This run uses the ASAP7 PDK with modified .lib files. The gates' delay, capacitance and power values were changed, so the results differ from those of the original ASAP7. The other PDK files (.lef, .gds, wire RC) are unchanged.

**config.mk**
```make
export PLATFORM = asap7
export DESIGN_NAME = mux_arbiter
export DESIGN_NICKNAME = d
export VERILOG_FILES = /design/src/rtl/mux_arbiter.sv
export SDC_FILE = /design/constraint.sdc
export NUM_CORES = 1
export LEC_CHECK = 0
export ABC_AREA = 1
export BC_NLDM_LIB_FILES = /design/modified/asap7sc7p5t_AO_RVT_FF_nldm_211120.lib /design/modified/asap7sc7p5t_INVBUF_RVT_FF_nldm_220122.lib /design/modified/asap7sc7p5t_OA_RVT_FF_nldm_211120.lib /design/modified/asap7sc7p5t_SIMPLE_RVT_FF_nldm_211120.lib /design/modified/asap7sc7p5t_SEQ_RVT_FF_nldm_220123.lib
export BUFFER_PORTS_ARGS = -buffer_cell BUFx4_ASAP7_75t_R
export CORE_AREA = 1 1 7.2 5.9
export CORNER = BC
export CTS_CLUSTER_SIZE = 12
export DETAILED_ROUTE_END_ITERATION = 8
export DIE_AREA = 0 0 8.2 6.9
export GPL_TIMING_DRIVEN = 0
export PLACE_DENSITY = 0.84
export SLEW_MARGIN = 40
export SYNTH_ARGS = -nofsm -noshare
export SYNTH_HDL_FRONTEND = slang
export SYNTH_SLANG_ARGS = --single-unit
```
**constraint.sdc**
```tcl
# times in ps, capacitances in fF
create_clock -name clk -period 305 [get_ports clk]
set_input_delay 45.75 -clock clk [delete_from_list [all_inputs] [get_ports clk]]
set_output_delay 45.75 -clock clk [all_outputs]
set_load 2 [all_outputs]
```
**src/rtl/mux_arbiter.sv**
```systemverilog
// Two-source burst arbiter driving a shared, registered 2:1 datapath.
// Alternates ownership under contention and caps each grant at MAX_BURST beats.
module mux_arbiter #(
  parameter int WIDTH     = 8,
  parameter int MAX_BURST = 4
) (
  input  logic             clk,
  input  logic             rst_n,
  input  logic             req0,
  input  logic             req1,
  input  logic [WIDTH-1:0] din0,
  input  logic [WIDTH-1:0] din1,
  input  logic             last0,
  input  logic             last1,
  output logic             gnt0,
  output logic             gnt1,
  output logic             sel,
  output logic [WIDTH-1:0] dout,
  output logic             dout_valid,
  input  logic             dout_ready,
  output logic             busy
);

  typedef enum logic [1:0] {
    IDLE = 2'd0,
    G0   = 2'd1,
    G1   = 2'd2
  } state_t;

  localparam logic [3:0] LIMIT = 4'(MAX_BURST - 1);

  state_t           r_state;
  logic [3:0]       r_count;
  logic             r_last_owner;
  logic [WIDTH-1:0] r_dout;
  logic             r_dout_valid;

  state_t           w_next_state;
  logic             w_granted;
  logic             w_owner_id;
  logic             w_req_own;
  logic             w_last_own;
  logic             w_out_free;
  logic             w_accept;
  logic             w_grant_end;

  // Tie goes to whichever source did not own the previous grant.
  function automatic state_t arb(input logic a0, input logic a1, input logic owner);
    state_t result;
    result = IDLE;
    if (a0 && a1)  result = owner ? G0 : G1;
    else if (a0)   result = G0;
    else if (a1)   result = G1;
    return result;
  endfunction

  // NOTE: every signal gets a default at the top of always_comb so no path
  // leaves it unassigned, which is what would otherwise infer a latch.
  always_comb begin
    w_granted    = (r_state != IDLE);
    w_owner_id   = (r_state == G1);
    w_req_own    = w_owner_id ? req1 : req0;
    w_last_own   = w_owner_id ? last1 : last0;
    w_out_free   = !r_dout_valid || dout_ready;
    w_accept     = w_granted && w_req_own && w_out_free;
    w_grant_end  = w_granted &&
                   (!w_req_own || (w_accept && (w_last_own || r_count == LIMIT)));
    w_next_state = r_state;
    if (!w_granted)       w_next_state = arb(req0, req1, r_last_owner);
    else if (w_grant_end) w_next_state = arb(req0, req1, w_owner_id);
  end

  // NOTE: state registers use non-blocking assignments so every flop samples
  // the pre-edge values, independent of statement order.
  always_ff @(posedge clk or negedge rst_n) begin
    if (!rst_n) begin
      r_state      <= IDLE;
      r_count      <= '0;
      r_last_owner <= 1'b1;
      r_dout       <= '0;
      r_dout_valid <= 1'b0;
    end else begin
      r_state <= w_next_state;

      // Counter restarts on every fresh grant, including a re-grant to the same owner.
      if (!w_granted || w_grant_end) r_count <= '0;
      else if (w_accept)             r_count <= r_count + 4'd1;

      if (w_grant_end) r_last_owner <= w_owner_id;

      if (w_accept) begin
        r_dout       <= w_owner_id ? din1 : din0;
        r_dout_valid <= 1'b1;
      end else if (r_dout_valid && dout_ready) begin
        r_dout_valid <= 1'b0;
      end
    end
  end

  assign gnt0       = (r_state == G0);
  assign gnt1       = (r_state == G1);
  assign sel        = (r_state == G0);
  assign busy       = (r_state != IDLE);
  assign dout       = r_dout;
  assign dout_valid = r_dout_valid;

endmodule

```
**asap7_excerpts/config.mk**
```make
# Some lines of asap7/config.mk
# The design's config.mk overrides what is set with ?=.
export DONT_USE_CELLS          = *x1p*_ASAP7* *xp*_ASAP7*
export DONT_USE_CELLS          += SDF* ICG*
export IO_PLACER_H             ?= M4
export IO_PLACER_V             ?= M5
export MIN_ROUTING_LAYER       ?= M2
export MIN_CLK_ROUTING_LAYER   ?= M4
export MAX_ROUTING_LAYER       ?= M7
```
**asap7_excerpts/tech.lef**
```lef
# Some lines of asap7/lef/asap7_tech_1x_201209.lef
LAYER M2
  TYPE ROUTING ;
  DIRECTION HORIZONTAL ;
  WIDTH 0.018 ;
  PITCH 0.045 0.036 ;
END M2
LAYER M3
  TYPE ROUTING ;
  DIRECTION VERTICAL ;
  PITCH 0.036 ;
  WIDTH 0.018 ;
END M3
LAYER M4
  TYPE ROUTING ;
  DIRECTION HORIZONTAL ;
  PITCH 0.048 ;
  WIDTH 0.024 ;
END M4
LAYER M5
  TYPE ROUTING ;
  DIRECTION VERTICAL ;
  PITCH 0.048 ;
  WIDTH 0.024 ;
END M5
LAYER M6
  TYPE ROUTING ;
  DIRECTION HORIZONTAL ;
  PITCH 0.064 ;
  WIDTH 0.032 ;
END M6
LAYER M7
  TYPE ROUTING ;
  DIRECTION VERTICAL ;
  PITCH 0.064 ;
  WIDTH 0.032 ;
  TYPE ROUTING ;
  DIRECTION VERTICAL ;
END M7
# Some lines of asap7/lef/asap7sc7p5t_28_R_1x_220121a.lef
SITE asap7sc7p5t
  CLASS CORE ;
  SIZE 0.054 BY 0.270 ;
END asap7sc7p5t
```
**asap7_excerpts/setRC.tcl**
```tcl
# Some lines of asap7/setRC.tcl
# kohm/um and fF/um, for estimates until the routed wires are extracted.
set_layer_rc -layer M2 -resistance 4.62311E-02 -capacitance 1.84542E-01
set_layer_rc -layer M3 -resistance 3.63251E-02 -capacitance 1.53955E-01
set_layer_rc -layer M4 -resistance 2.03083E-02 -capacitance 1.89434E-01
set_layer_rc -layer M5 -resistance 1.93005E-02 -capacitance 1.71593E-01
set_layer_rc -layer M6 -resistance 1.18619E-02 -capacitance 1.76146E-01
set_layer_rc -layer M7 -resistance 1.25311E-02 -capacitance 1.47030E-01
set_wire_rc -signal -resistance 3.23151E-02 -capacitance 1.73323E-01
set_wire_rc -clock -resistance 5.13971E-02 -capacitance 1.44549E-01
```
**asap7_excerpts/modified/cells.lib**
```liberty
/* modified .lib: these are not the original PDK's values */
/* Excerpt of the modified library that the flow read. It holds, for a selection of cell families,
   the type with the most instances after synthesis of the first run. Some cells of the worst setup
   path after synthesis of the first run are included. Delay tables are given for some arcs of that
   path, cut to the rows and columns near its slews and loads. The other tables are samples, cut to
   their first index points. Units and nominal conditions, the same in each file, are given once.
   Other cells, attributes and tables are omitted. */
/* /design/modified/asap7sc7p5t_AO_RVT_FF_nldm_211120.lib (modified) */
library (asap7sc7p5t_AO_RVT_FF_nldm_211120) {
  delay_model : table_lookup;
  capacitive_load_unit (1,ff);
  leakage_power_unit : "1pW";
  time_unit : "1ps";
  voltage_unit : "1V";
  nom_voltage : 0.77;
  lu_table_template (delay_template_7x7_x1) {
    variable_1 : input_net_transition;
    variable_2 : total_output_net_capacitance;
  }
  power_lut_template (power_template_7x7_x1) {
    variable_1 : input_transition_time;
    variable_2 : total_output_net_capacitance;
  }
  cell (AO21x1_ASAP7_75t_R) {
    area : 0.08748;
    leakage_power () {
      value : 104.159;
    }
    pin (Y) {
      direction : output;
      function : "(A1 * A2) + (B)";
      internal_power () {
        related_pin : "B";
        when : "(!A1 * !A2)";
        rise_power (power_template_7x7_x1) {
          index_1 ("5, 10, 20");
          index_2 ("0.72, 1.44");
          values ( \
            "0.122072, 0.127815", \
            "0.11621, 0.120936", \
            "0.112778, 0.117062" \
          );
        }
      }
    }
    pin (A1) {
      direction : input;
      capacitance : 0.607608;
      rise_capacitance : 0.607608;
      fall_capacitance : 0.599365;
    }
    pin (A2) {
      direction : input;
      capacitance : 0.62149;
      rise_capacitance : 0.62149;
      fall_capacitance : 0.621321;
    }
    pin (B) {
      direction : input;
      capacitance : 0.621774;
      rise_capacitance : 0.614282;
      fall_capacitance : 0.621774;
    }
  }
  cell (AOI21x1_ASAP7_75t_R) {
    area : 0.11664;
    pin (Y) {
      direction : output;
      function : "(!A1 * !B) + (!A2 * !B)";
      timing () {
        related_pin : "A2";
        timing_sense : negative_unate;
        timing_type : combinational;
        cell_rise (delay_template_7x7_x1) {
          index_1 ("10, 20, 40");
          index_2 ("1.44, 2.88, 5.76, 11.52");
          values ( \
            "11.8357, 15.9405, 24.0523, 40.3154", \
            "14.1693, 18.6068, 26.7987, 43.0383", \
            "17.5697, 22.7334, 31.8831, 48.3893" \
          );
        }
      }
    }
    pin (A1) {
      direction : input;
      capacitance : 1.21499;
      rise_capacitance : 1.19881;
      fall_capacitance : 1.21499;
    }
    pin (A2) {
      direction : input;
      capacitance : 1.06797;
      rise_capacitance : 1.06706;
      fall_capacitance : 1.06797;
    }
    pin (B) {
      direction : input;
      capacitance : 1.21679;
      rise_capacitance : 1.21679;
      fall_capacitance : 1.21435;
    }
  }
}
/* /design/modified/asap7sc7p5t_INVBUF_RVT_FF_nldm_220122.lib (modified) */
library (asap7sc7p5t_INVBUF_RVT_FF_nldm_211120) {
  lu_table_template (delay_template_7x7_x1) {
    variable_1 : input_net_transition;
    variable_2 : total_output_net_capacitance;
  }
  cell (BUFx12f_ASAP7_75t_R) {
    area : 0.26244;
    pin (Y) {
      direction : output;
      function : "A";
      timing () {
        related_pin : "A";
        timing_sense : positive_unate;
        timing_type : combinational;
        cell_rise (delay_template_7x7_x1) {
          index_1 ("20, 40");
          index_2 ("11.52, 23.04, 46.08");
          values ( \
            "20.6563, 24.4304, 31.296", \
            "24.6826, 28.5203, 35.4359" \
          );
        }
      }
    }
    pin (A) {
      direction : input;
      capacitance : 2.39361;
      rise_capacitance : 2.39361;
      fall_capacitance : 2.38916;
    }
  }
  cell (BUFx2_ASAP7_75t_R) {
    area : 0.0729;
    leakage_power () {
      value : 111.333;
    }
    pin (Y) {
      direction : output;
      function : "A";
    }
    pin (A) {
      direction : input;
      capacitance : 0.530879;
      rise_capacitance : 0.530879;
      fall_capacitance : 0.53057;
    }
  }
  cell (INVx1_ASAP7_75t_R) {
    area : 0.04374;
    leakage_power () {
      value : 34.8993;
    }
    pin (Y) {
      direction : output;
      function : "!A";
    }
    pin (A) {
      direction : input;
      capacitance : 0.799948;
      rise_capacitance : 0.799903;
      fall_capacitance : 0.799948;
    }
  }
  cell (INVx3_ASAP7_75t_R) {
    area : 0.0729;
    pin (Y) {
      direction : output;
      function : "!A";
      timing () {
        related_pin : "A";
        timing_sense : negative_unate;
        timing_type : combinational;
        cell_fall (delay_template_7x7_x1) {
          index_1 ("40, 80, 160");
          index_2 ("2.88, 5.76, 11.52");
          values ( \
            "10.0653, 14.4169, 21.0644", \
            "12.5868, 18.4137, 27.3029", \
            "15.3602, 23.0666, 35.057" \
          );
        }
      }
    }
    pin (A) {
      direction : input;
      capacitance : 2.29256;
      rise_capacitance : 2.29164;
      fall_capacitance : 2.29256;
    }
  }
}
/* /design/modified/asap7sc7p5t_SIMPLE_RVT_FF_nldm_211120.lib (modified) */
library (asap7sc7p5t_SIMPLE_RVT_FF_nldm_250407) {
  lu_table_template (delay_template_7x7) {
    variable_1 : input_net_transition;
    variable_2 : total_output_net_capacitance;
  }
  power_lut_template (power_template_7x7) {
    variable_1 : input_transition_time;
    variable_2 : total_output_net_capacitance;
  }
  cell (AND2x2_ASAP7_75t_R) {
    area : 0.08748;
    cell_leakage_power : 96.8729;
    leakage_power () {
      value : 96.8729;
    }
    pin (Y) {
      direction : output;
      function : "(A * B)";
      timing () {
        related_pin : "A";
        timing_sense : positive_unate;
        timing_type : combinational;
        cell_rise (delay_template_7x7) {
          index_1 ("5, 10, 20");
          index_2 ("1.44, 2.88");
          values ( \
            "20.8169, 24.3814", \
            "22.2064, 25.7675", \
            "24.6861, 28.2661" \
          );
        }
      }
    }
    pin (A) {
      direction : input;
      capacitance : 0.503319;
      rise_capacitance : 0.503319;
      fall_capacitance : 0.49327;
    }
    pin (B) {
      direction : input;
      capacitance : 0.51354;
      rise_capacitance : 0.512764;
      fall_capacitance : 0.51354;
    }
  }
  cell (NAND2x1_ASAP7_75t_R) {
    area : 0.08748;
    cell_leakage_power : 83.9762;
    leakage_power () {
      value : 83.9762;
    }
    pin (Y) {
      direction : output;
      function : "(!A) + (!B)";
      timing () {
        related_pin : "B";
        timing_sense : negative_unate;
        timing_type : combinational;
        cell_rise (delay_template_7x7) {
          index_1 ("5, 10, 20, 40");
          index_2 ("2.88, 5.76, 11.52");
          values ( \
            "13.6277, 22.1585, 39.0054", \
            "15.4181, 24.0087, 40.9095", \
            "19.1639, 27.7704, 44.7324", \
            "25.3068, 35.394, 52.4507" \
          );
        }
      }
      internal_power () {
        related_pin : "B";
        rise_power (power_template_7x7) {
          index_1 ("5, 10");
          index_2 ("0.72, 1.44, 2.88");
          values ( \
            "0.383308, 0.41908, 0.45181", \
            "0.3496, 0.380635, 0.416734" \
          );
        }
      }
    }
    pin (A) {
      direction : input;
      capacitance : 0.895553;
      rise_capacitance : 0.895553;
      fall_capacitance : 0.867607;
    }
    pin (B) {
      direction : input;
      capacitance : 0.896856;
      rise_capacitance : 0.89552;
      fall_capacitance : 0.896856;
    }
  }
  cell (NOR2x1_ASAP7_75t_R) {
    area : 0.08748;
    cell_leakage_power : 40.8269;
    leakage_power () {
      value : 40.8269;
    }
    pin (Y) {
      direction : output;
      function : "(!A * !B)";
    }
    pin (A) {
      direction : input;
      capacitance : 1.31822;
      rise_capacitance : 1.27383;
      fall_capacitance : 1.31822;
    }
    pin (B) {
      direction : input;
      capacitance : 1.33607;
      rise_capacitance : 1.33607;
      fall_capacitance : 1.3337;
    }
  }
  cell (NOR2x2_ASAP7_75t_R) {
    area : 0.1458;
    pin (Y) {
      direction : output;
      function : "(!A * !B)";
      timing () {
        related_pin : "B";
        timing_sense : negative_unate;
        timing_type : combinational;
        cell_rise (delay_template_7x7) {
          index_1 ("10, 20");
          index_2 ("1.44, 2.88, 5.76");
          values ( \
            "10.6221, 13.6029, 19.0338", \
            "13.1457, 17.0941, 23.4868" \
          );
        }
      }
    }
    pin (A) {
      direction : input;
      capacitance : 2.55106;
      rise_capacitance : 2.46692;
      fall_capacitance : 2.55106;
    }
    pin (B) {
      direction : input;
      capacitance : 2.69416;
      rise_capacitance : 2.69416;
      fall_capacitance : 2.68906;
    }
  }
  cell (OR2x2_ASAP7_75t_R) {
    area : 0.08748;
    cell_leakage_power : 98.2551;
    leakage_power () {
      value : 98.2551;
    }
    pin (Y) {
      direction : output;
      function : "(A) + (B)";
      timing () {
        related_pin : "A";
        timing_sense : positive_unate;
        timing_type : combinational;
        cell_rise (delay_template_7x7) {
          index_1 ("5, 10, 20");
          index_2 ("1.44, 2.88");
          values ( \
            "11.9983, 13.9768", \
            "13.3093, 15.2826", \
            "15.7802, 17.7534" \
          );
        }
      }
    }
    pin (A) {
      direction : input;
      capacitance : 0.654496;
      rise_capacitance : 0.640123;
      fall_capacitance : 0.654496;
    }
    pin (B) {
      direction : input;
      capacitance : 0.652128;
      rise_capacitance : 0.652128;
      fall_capacitance : 0.651477;
    }
  }
  cell (TIEHIx1_ASAP7_75t_R) {
    area : 0.04374;
    cell_leakage_power : 1.07241;
    leakage_power () {
      value : 1.07241;
    }
    pin (H) {
      direction : output;
      function : "1";
    }
  }
  cell (XOR2x1_ASAP7_75t_R) {
    area : 0.17496;
    cell_leakage_power : 185.22;
    leakage_power () {
      value : 185.22;
    }
    pin (Y) {
      direction : output;
      function : "(A * !B) + (!A * B)";
      timing () {
        related_pin : "A";
        timing_sense : non_unate;
        timing_type : combinational;
        cell_rise (delay_template_7x7) {
          index_1 ("5, 10");
          index_2 ("0.72, 1.44, 2.88");
          values ( \
            "10.3186, 12.823, 17.6693", \
            "11.7559, 14.2717, 19.1551" \
          );
        }
      }
    }
    pin (A) {
      direction : input;
      capacitance : 2.00653;
      rise_capacitance : 2.00653;
      fall_capacitance : 1.99149;
    }
    pin (B) {
      direction : input;
      capacitance : 2.00237;
      rise_capacitance : 2.00237;
      fall_capacitance : 1.92991;
    }
  }
}
/* /design/modified/asap7sc7p5t_SEQ_RVT_FF_nldm_220123.lib (modified) */
library (asap7sc7p5t_SEQ_RVT_FF_nldm_220123) {
  lu_table_template (delay_template_7x7) {
    variable_1 : input_net_transition;
    variable_2 : total_output_net_capacitance;
  }
  power_lut_template (passive_power_template_7x1) {
    variable_1 : input_transition_time;
  }
  cell (DFFASRHQNx1_ASAP7_75t_R) {
    area : 0.37908;
    leakage_power () {
      value : 230.712;
    }
    pin (QN) {
      direction : output;
      function : "IQN";
      timing () {
        related_pin : "CLK";
        timing_sense : non_unate;
        timing_type : rising_edge;
        cell_rise (delay_template_7x7) {
          index_1 ("5, 10, 20");
          index_2 ("5.76, 11.52, 23.04");
          values ( \
            "59.3424, 76.7932, 109.424", \
            "60.96, 78.45, 111.011", \
            "63.8333, 81.3167, 113.878" \
          );
        }
      }
    }
    pin (CLK) {
      direction : input;
      capacitance : 0.447805;
      rise_capacitance : 0.447805;
      fall_capacitance : 0.447633;
      internal_power () {
        when : "(!D * !RESETN * !SETN * !QN)";
        rise_power (passive_power_template_7x1) {
          index_1 ("5, 10, 20");
          values ( \
            "0.485025, 0.478007, 0.471209" \
          );
        }
      }
    }
    pin (D) {
      direction : input;
      capacitance : 0.554852;
      rise_capacitance : 0.554852;
      fall_capacitance : 0.552255;
    }
    pin (RESETN) {
      direction : input;
      capacitance : 0.714589;
      rise_capacitance : 0.714589;
      fall_capacitance : 0.71227;
    }
    pin (SETN) {
      direction : input;
      capacitance : 1.03637;
      rise_capacitance : 1.03428;
      fall_capacitance : 1.03637;
    }
    ff (IQN,IQNN) {
      clear : "!SETN";
      clocked_on : "CLK";
      next_state : "!D";
      preset : "!RESETN";
    }
  }
}
```
Results with the modified .lib:
# --- Word level (Yosys, flattened, before mapping) ---
# Cells that the tools add are included.
classes:
  n_addsub: 1
  n_mul: 0
  div_mod_pow: 0
  magnitude_cmp: 0
  eq_ne: 4
  shifts: 0
  muxes: 15
  bitwise_logic: 0
  n_reduce_logical: 16
ops:
  columns: ["cell", "n"]
  rows:
  - ["2-to-1 mux 2 bit", 8]
  - ["2-to-1 mux 4 bit", 2]
  - ["2-to-1 mux 8 bit", 1]
  - ["logical AND 1 bit", 6]
  - ["nonzero test 2 bit", 3]
  - ["adder 4 x 1 -> 4 bit (second input constant)", 1]
  - ["equality test 4 x 2 -> 1 bit (second input constant)", 1]
  - ["logical OR 1 bit", 4]
  - ["2-to-1 mux 1 bit", 4]
  - ["logical NOT 1 bit", 3]
  - ["equality test 2 x 1 -> 1 bit (second input constant)", 1]
  - ["equality test 2 bit (second input constant)", 1]
  - ["inequality test 2 x 1 -> 1 bit (second input constant)", 1]
word_totals:
  ff_bits: 16
  latch_bits: 0
  ram_bits: 0
  mem_bits_ro: 0
  input_bits: 23
  out_inout_bits: 13
  wordCells: 41
  memories: 0

# --- Logic depth before layout (Yosys ltp) ---
# Gate-level depths: netlist of the first run.
depth:
  ltp_word: 9
  depth_mapped: 8
  mapped_depth_nobuf: 8

# --- Least setup slack after synthesis of the first run ---
# OpenSTA, ideal clock, no wires.
synth_timing:
  path_type: "register to register"
  from: "register r_state[1]"
  to: "register r_count[1]"
  setup_time_ps: 16.1
  t_arrival_ps: 183.3
  t_required_ps: 288.9
  path_slack_ps: 105.6
  path_stages_with_launch: 9
  path_buffers: 1
  period_less_slack_ps: 199.4
  path_cell_list: "DFFASRHQNx1 -> INVx3 -> NAND2x1 -> NAND2x1 -> AOI21x1 -> BUFx12f -> AO21x1 -> NAND2x2 -> NOR2x2"
synth_between:
  elab_chain_len: 9
  word_cells_on_any_way: 15
  cone_classes: "eq/ne (1); mux (3); reduce/logical (11)"
synth_rtl:
  columns: ["item", "line_no", "rtl"]
  rows:
  - ["start: declaration", "32", "state_t r_state;"]
  - ["start signal: assignment", "83", "r_state <= w_next_state;"]
  - ["equality test 2 bit", "61", "w_owner_id = (r_state == G1);"]
  - ["2-to-1 mux 1 bit", "62", "w_req_own = w_owner_id ? req1 : req0;"]
  - ["logical AND 1 bit (2 in a row)", "65", "w_accept = w_granted && w_req_own && w_out_free;"]
  - ["logical AND 1 bit", "67", "(!w_req_own || (w_accept && (w_last_own || r_count == LIMIT)));"]
  - ["logical OR 1 bit", "67", null]
  - ["logical AND 1 bit", "66", "w_grant_end = w_granted &&"]
  - ["logical OR 1 bit", "86", "if (!w_granted || w_grant_end) r_count <= '0;"]
  - ["2-to-1 mux 4 bit / nonzero test 2 bit (equally long branches)", null, null]
  - ["end signal: assignment", "87", "else if (w_accept) r_count <= r_count + 4'd1;"]
  - ["end: declaration", "33", "logic [3:0] r_count;"]
# Several ways; a longest one is shown, not always the timed one.
# A chain may end at the register's enable or synchronous reset.

# --- Worst setup path in the final report of the first run ---
layout_timing:
  from: "register r_state[1]"
  to: "output gnt1"
layout_between:
  elab_chain_len: 1
layout_rtl:
  columns: ["item", "line_no", "rtl"]
  rows:
  - ["equality test 2 bit", "101", "assign gnt1 = (r_state == G1);"]
  - ["end: declaration", "16", "output logic gnt1,"]
# Every way passes these cells.

# --- The excerpt's cells in the synthesized netlist of the first run ---
synth_cell_usage:
  columns: ["cell_type", "n", "total_area_um2"]
  rows:
  - ["INVx1", 22, 0.962]
  - ["AO21x1", 19, 1.662]
  - ["NAND2x1", 19, 1.662]
  - ["DFFASRHQNx1", 16, 6.065]
  - ["NOR2x1", 10, 0.875]
  - ["AND2x2", 9, 0.787]
  - ["OR2x2", 5, 0.437]
  - ["AOI21x1", 4, 0.467]
  - ["BUFx2", 2, 0.146]
  - ["BUFx12f", 1, 0.262]
  - ["XOR2x1", 1, 0.175]
  - ["NOR2x2", 1, 0.146]
  - ["INVx3", 1, 0.073]
  - ["TIEHIx1", 1, 0.044]
  - ["types not in the excerpt (7)", 12, 1.735]
  - ["total", 123, 15.499]

# --- Slew, load and delay along the worst setup path after synthesis of the first run ---
# OpenSTA, ideal clock, no wires.
synth_launch:
  path_type: "register to register"
  launch_clock_arrival_ps: 0.0
synth_arcs:
  columns: ["cell_type", "arc", "edges", "in_slew_ps", "fanout", "output_load_fF", "arc_delay_ps"]
  rows:
  - ["DFFASRHQNx1", "CLK->QN", "rise->rise", 0.0, 5, 6.22, 59.1]
  - ["INVx3", "A->Y", "rise->fall", 49.2, 4, 4.12, 12.7]
  - ["NAND2x1", "B->Y", "fall->rise", 16.2, 4, 3.22, 18.8]
  - ["NAND2x1", "B->Y", "rise->fall", 27.1, 1, 1.07, 10.4]
  - ["AOI21x1", "A2->Y", "fall->rise", 13.6, 3, 3.93, 19.9]
  - ["BUFx12f", "A->Y", "rise->rise", 31.5, 10, 14.36, 23.9]
  - ["AO21x1", "A1->Y", "rise->rise", 14.8, 1, 1.84, 19.2]
  - ["NAND2x2", "B->Y", "rise->fall", 15.8, 1, 2.69, 10.0]
  - ["NOR2x2", "B->Y", "fall->rise", 12.8, 1, 0.55, 9.3]
synth_path_end:
  t_arrival_ps: 183.3
  t_required_ps: 288.9
  path_slack_ps: 105.6

Results with the modified .lib:
==> impl_metrics.tcl, run 1 <==
set metrics [dict create \
    pwr_density_cell_mw_per_mm2 32030 \
    clock_latency_ps 37 \
    finalSetupViolations 0 \
    ios 36 \
    drc 0 \
    route.detailed.wl_per_inst_um 1.299 \
    ir_worst_vdd_mv 6.600 \
    vias 1125 \
    viasPerCell 5.332 \
    drive_above_1_share 0.3729 \
    place_ws_ps 83.73 \
    post_synth_main_area_contributors "DFFASRHQNx1, AO21x1, NAND2x1, INVx1, NOR2x1" \
    setup_tns_final_ps 0 \
    power_report.internal_total_uw 448.2 \
    ys_dominant_reg_cell "DFFASRHQNx1" \
    cts.clk_slew.worst_paths_ps 23 \
    max_slew_margin 0.8333 \
    layout_area_growth_over_synthesis_pct 36.21 \
    rows 17 \
    synth_area_per_cell_um2 0.1260 \
    netlist-cell-type-count 21 \
    start_util 0.5485 \
    endpoint_kind "output port" \
    timing.fmax_mhz 3760 \
    grt_first_pass_wirelength_um 453 \
    insertedDiodeCount 0 \
    netlist.top_cell.by_area "DFFASRHQNx1" \
    grt_overflow_total 0 \
    gp_congestion 0.4794 \
    p_comb_frac 0.615 \
    postCtsSetupRepairBufs 0 \
    clock_sinks 16 \
    synth-warning-count 1 \
    final_antenna_net_count 0 \
    die-area_um2 56.58 \
    crit_path_start_kind "flip-flop" \
    cts-htree-levels 1 \
    power_switching_share 0.3373 \
    postCtsHoldBufs 0 \
    clockBufferDepth 2 \
    synthesis.area_um2 15.50 \
    grt_max_degree 17 \
    post_cts_resized 0 \
    min-delay-path-class "in -> async" \
    netlist_instances 123 \
    p_clk_frac 0.100 \
    drt_iter0_markers 7 \
    die_w_um 8.200 \
    final.fill_count 160 \
    ys_ff_latch 16 \
    share_seq_of_total_power 0.285 \
    vias_in_the_first_global_route 1087 \
    fin_crit_sh 0.8721 \
    total_leakage_power_nw 13.45 \
    worst-endpoint-required_ps 259 \
    worstMarginPinSlew_ps 53.36 \
    timing_hold_violations_final 0 \
    cap_viol_max_count 0 \
    design.final.nets 201 \
    netSwitchingPower_uw 228.1 \
    timing.final.ws_setup_ps 39.01 \
    timing_worst_setup_path_type "reg -> out" \
    floorplan.die.height_um 6.900 \
    skew_ps 2.517 \
    ctsRootBufferMaster "BUFx2" \
    cts_tree "built" \
    drt-total-wl_um 274 \
    netlist.area_leader.share 0.3913 \
    dp_hpwl_um 225 \
    outcome "finished, final reports clean" \
    post_layout_minimum_cycle_time_ps 266.0 \
    synth_top_cells_by_count "INVx1, AO21x1, NAND2x1" \
    globalRouteTotalUtil 0.06239 \
    core_area_um2 28.26 \
    io_buffer_count 35 \
    cts_inserted_buffers 3 \
    final-max-slew-violation-count 0 \
    synth_seq_area_share 0.3913 \
    cp.arrival_ps 220 \
    detail_route.first_pass.iterations 2 \
    cell_with_the_most_instances_after_synthesis "INVx1" \
    crit_path_max_fanout 10 \
    async_reset_ff_frac 1.000 \
    grt_setup_unrepaired "no" \
]
==> placed cells by master, fill, tap and decap left out <==
| cell type | count |
|---|---|
| AND2x2 | 9 |
| AO21x1 | 19 |
| AOI21x1 | 4 |
| BUFx12f | 1 |
| BUFx2 | 5 |
| BUFx3 | 1 |
| BUFx4 | 35 |
| BUFx6f | 1 |
| BUFx8 | 1 |
| DFFASRHQNx1 | 16 |
| INVx1 | 22 |
| INVx2 | 1 |
| INVx3 | 1 |
| NAND2x1 | 19 |
| NAND2x2 | 4 |
| NAND3x1 | 3 |
| NAND3x2 | 1 |
| NOR2x1 | 10 |
| NOR2x2 | 1 |
| OR2x2 | 5 |
| OR3x1 | 1 |
| TIEHIx1 | 16 |
| XOR2x1 | 1 |
==> path summary, 6_finish.rpt <==
| check | from | endpoint | slack, ps | cells after the start |
|---|---|---|---|---|
| hold reg to reg | r_last_owner | r_last_owner | 55 | 3 |
| max in group asynchronous | rst_n | r_last_owner | 271 | 1 |
| min in group clk | dout_ready | dout_valid | 30 | 3 |
| setup reg to reg | r_state[1] | r_count[1] | 87 | 8 |
| hold / removal | rst_n | r_count[2] | 10 | 1 |
| setup / recovery | r_state[1] | gnt1 | 39 | 5 |
==> power by group through the flow <==
| stage | combinational, mW | clock [mW] | sequential [mW] |
|---|---|---|---|
| global placement | 0.413 | 0 | 0.196 |
| finish | 0.416 | 0.0677 | 0.193 |
| global route | 0.431 | 0.0703 | 0.194 |
| detailed placement | 0.417 | 0 | 0.197 |
| floorplan | 0.298 | 0 | 0.194 |
| CTS | 0.419 | 0.0686 | 0.193 |
==> sequential cells by signal (all words and copies together), names as in the netlist <==
name	count
r_state	2
r_last_owner	1
dout	8
r_count	4
dout_valid	1
==> final cells by class <==
| class | count | area [um2] | area share |
|---|---|---|---|
| Sequential cell | 16 | 6.065 | 0.2873 |
| Clock buffer | 4 | 0.3937 | 0.01865 |
| Multi-Input combinational cell | 77 | 7.655 | 0.3626 |
| Tap cell | 34 | 0.9914 | 0.04696 |
| Timing Repair Buffer | 35 | 3.572 | 0.1692 |
| Inverter | 24 | 1.094 | 0.05180 |
| Tie cell | 16 | 0.6998 | 0.03315 |
| Buffer | 5 | 0.6415 | 0.03039 |
==> critical path, stage by stage (launching register included) <==
cell and delay [ps]:
DFFASRHQNx1 67, INVx3 14, NAND2x1 21, BUFx2 32
INVx2 17, BUFx4 28
==> routing by layer <==
metal	up-vias	global-route usage	routed length, um
M1	457	-	-
M2	562	0.1293	95
M3	77	0.1149	127
M4	29	0.02715	26
M5	0	0.03858	25
M6	0	0	0
M7	-	0	0
==> cell families (layout without fill, tap and decap cells) <==
kind of cell | after synthesis | in the layout | share of synthesized area
AOI/OAI and AO/OA | 23 | 23 | 0.1373
xor gates and xnor gates | 1 | 1 | 0.01129
buffers and inverters | 29 | 68 | 0.1119
DFF | 16 | 16 | 0.3913
other | 1 | 16 | 0.002822
and+or+nand+nor | 53 | 53 | 0.3452
==> per-stage QoR <==
step / instances / utilization / area, um2 / hold slack (ps) / power (mW)
6_report: 211 / 0.7472 / 21.11 / 9.577 / 0.6763
5_1_grt: 211 / 0.7472 / 21.11 / 8.406 / 0.6951
4_1_cts: 211 / 0.7472 / 21.11 / 9.771 / 0.6803
3_5_place_dp: 207 / 0.7332 / 20.72 / 54.18 / 0.6133
3_3_place_gp: 207 / 0.7332 / 20.72 / 53.24 / 0.6085
2_1_floorplan: 138 / - / 16.15 / 18.41 / 0.4921
No activity file was read; power rests on OpenSTA's default activity.
==> run 2: changes to the inputs <==
Settings changed: PLACE_DENSITY 0.84 to 0.9, SKIP_CTS_REPAIR_TIMING set to 1.
Results with the modified .lib:
==> run 2 against run 1 <==
Fmax grew 0.38%. Via count grew 0.44%. Hold slack better by 0.72 ps. Critical path depth unchanged. Die area did not move. Combinational power hardly changed. Worst setup slack gained 1.0 ps. First-iteration DRC count grew 57%. Utilization unchanged. Global-route usage is 0.39 points higher. Power hardly changed. Clock skew decreased by 0.15 ps. Critical endpoint unchanged.
==> impl_metrics.tcl, run 2 (same netlist as run 1, synthesis figures left out) <==
set metrics [dict create \
    outcome "finished, final reports clean" \
    core_area_um2 28.26 \
    timing.hold.ws_ps 10.30 \
    final_antenna_net_count 0 \
    timing_hold_violations_final 0 \
    cts-htree-levels 1 \
    cts.clk_slew.worst_paths_ps 22 \
    critical_path_depth_in_cells 5 \
    dp_hpwl_um 242.1 \
    final-max-slew-violation-count 0 \
    drt-total-wl_um 283 \
    drc 0 \
    ctsRootBufferMaster "BUFx2" \
    drive_above_1_share 0.3729 \
    clock_sinks 16 \
    total_leakage_power_nw 13.45 \
    r2r_cells 8 \
    start_util 0.5485 \
    timing.fmax_mhz 3774 \
    finalSetupViolations 0 \
    rows 17 \
    grt_setup_unrepaired "no" \
    floorplan.die.height_um 6.900 \
    worst-endpoint-required_ps 259 \
    p_clk_frac 0.100 \
    globalRouteTotalUtil 0.06633 \
    timing_worst_setup_path_type "reg -> out" \
    largest_register_ffs 8 \
    cap_viol_max_count 0 \
    post_layout_minimum_cycle_time_ps 265.0 \
    critical_path_sink "gnt1" \
    clockBufferDepth 2 \
    timing.critical_path.from "r_state[1]" \
    p_comb_frac 0.614 \
    vias 1130 \
    io_buffer_count 35 \
    cp.buffers_inverters 4 \
    power_report.internal_total_uw 448.1 \
    detail_route.first_pass.iterations 2 \
    timing.reg2reg.setup_slack_ps 90 \
    totalPowerFinal_uw 676.3 \
    cts_tree "built" \
    min-delay-path-class "in -> async" \
    die_w_um 8.200 \
    crit_path_start_kind "flip-flop" \
    insertedDiodeCount 0 \
    leading_cell_types_in_the_layout_fill_and_taps_excluded "BUFx4, INVx1, NAND2x1, AO21x1" \
    grt_first_pass_wirelength_um 481 \
    pwr_density_cell_mw_per_mm2 32030 \
    grt_overflow_total 0 \
    share_seq_of_total_power 0.286 \
    vias_in_the_first_global_route 1187 \
    cp_cell_sequence "INVx3 -> NAND2x1 -> BUFx2 -> INVx2 -> BUFx4" \
    path_delay_family "buffers and inverters" \
    setup_tns_final_ps 0 \
    crit_path_max_fanout 10 \
    skew_ps 2.367 \
    cts_inserted_buffers 3 \
    design.final.nets 201 \
    max_slew_margin 0.8336 \
    power_switching_share 0.3374 \
    clock_latency_ps 37 \
    cp.arrival_ps 219 \
    critical-path-max-stage-delay_ps 67 \
    cp_max_stage_cell "DFFASRHQNx1" \
    grt_max_degree 17 \
    worstMarginPinSlew_ps 53.26 \
    die-area_um2 56.58 \
    gp_congestion 0.4679 \
    ir_worst_vdd_mv 6.275 \
    reg2reg_from "r_state[1]" \
    ios 36 \
    layout_area_growth_over_synthesis_pct 36.21 \
    drt_iter0_markers 11 \
    critical_path.reg2reg.endpoint "r_count[1]" \
    netSwitchingPower_uw 228.2 \
    route.detailed.wl_per_inst_um 1.341 \
    layout_commonest_cell "BUFx4" \
    final_core_utilization 0.7472 \
    fin_crit_sh 0.8688 \
    endpoint_kind "output port" \
    viasPerCell 5.355 \
]
==> run 2: cell counts in the layout (fill, tap and decap cells not counted) <==
Identical to the previous run, type by type.
==> run 2: worst min-delay path by stage <==
stage                         to  slack [ps]  depth (start not counted)
floorplan           r_last_owner          18                          0
global placement      dout_valid          53                          2
detailed placement  r_last_owner          54                          3
CTS                   r_state[1]          10                          1
global route             dout[7]          10                          1
finish                r_state[1]          10                          1
==> run 2: metal layers <==
layer,share of wire,wire [um],global-route usage,vias up
M1,-,-,-,455
M6,0,0,0,0
M2,0.32,90,0.1224,583
M4,0.067,19,0.02054,31
M3,0.52,146,0.1401,61
M7,0,0,0,-
M5,0.092,26,0.04236,0
==> run 2: cell type report <==
cell class / count / area (um2)
plain buffers: 5 / 0.6415
clock buffers: 4 / 0.3937
fillers: 152 / 7.144
inverters: 24 / 1.094
multi-input cells: 77 / 7.655
flip-flops and latches: 16 / 6.065
well taps: 34 / 0.9914
tie cells: 16 / 0.6998
repair buffers: 35 / 3.572
==> run 2: through the flow <==
| step | area, um2 | instances | setup WS [ps] |
|---|---|---|---|
| after floorplan | 16.15 | 138 | 105.6 |
| after global placement | 20.72 | 207 | 85.87 |
| after detailed placement | 20.72 | 207 | 85.15 |
| after CTS | 21.11 | 211 | 40.69 |
| after global routing | 21.11 | 211 | 32.62 |
| final | 21.11 | 211 | 40.02 |
==> run 2: power by group through the flow <==
| stage | clock network (mW) | registers, mW | logic, mW |
|---|---|---|---|
| after floorplan | 0 | 0.194 | 0.298 |
| after global placement | 0 | 0.196 | 0.413 |
| after detailed placement | 0 | 0.197 | 0.417 |
| after CTS | 0.0681 | 0.194 | 0.418 |
| after global routing | 0.0703 | 0.195 | 0.430 |
| final | 0.0674 | 0.193 | 0.415 |
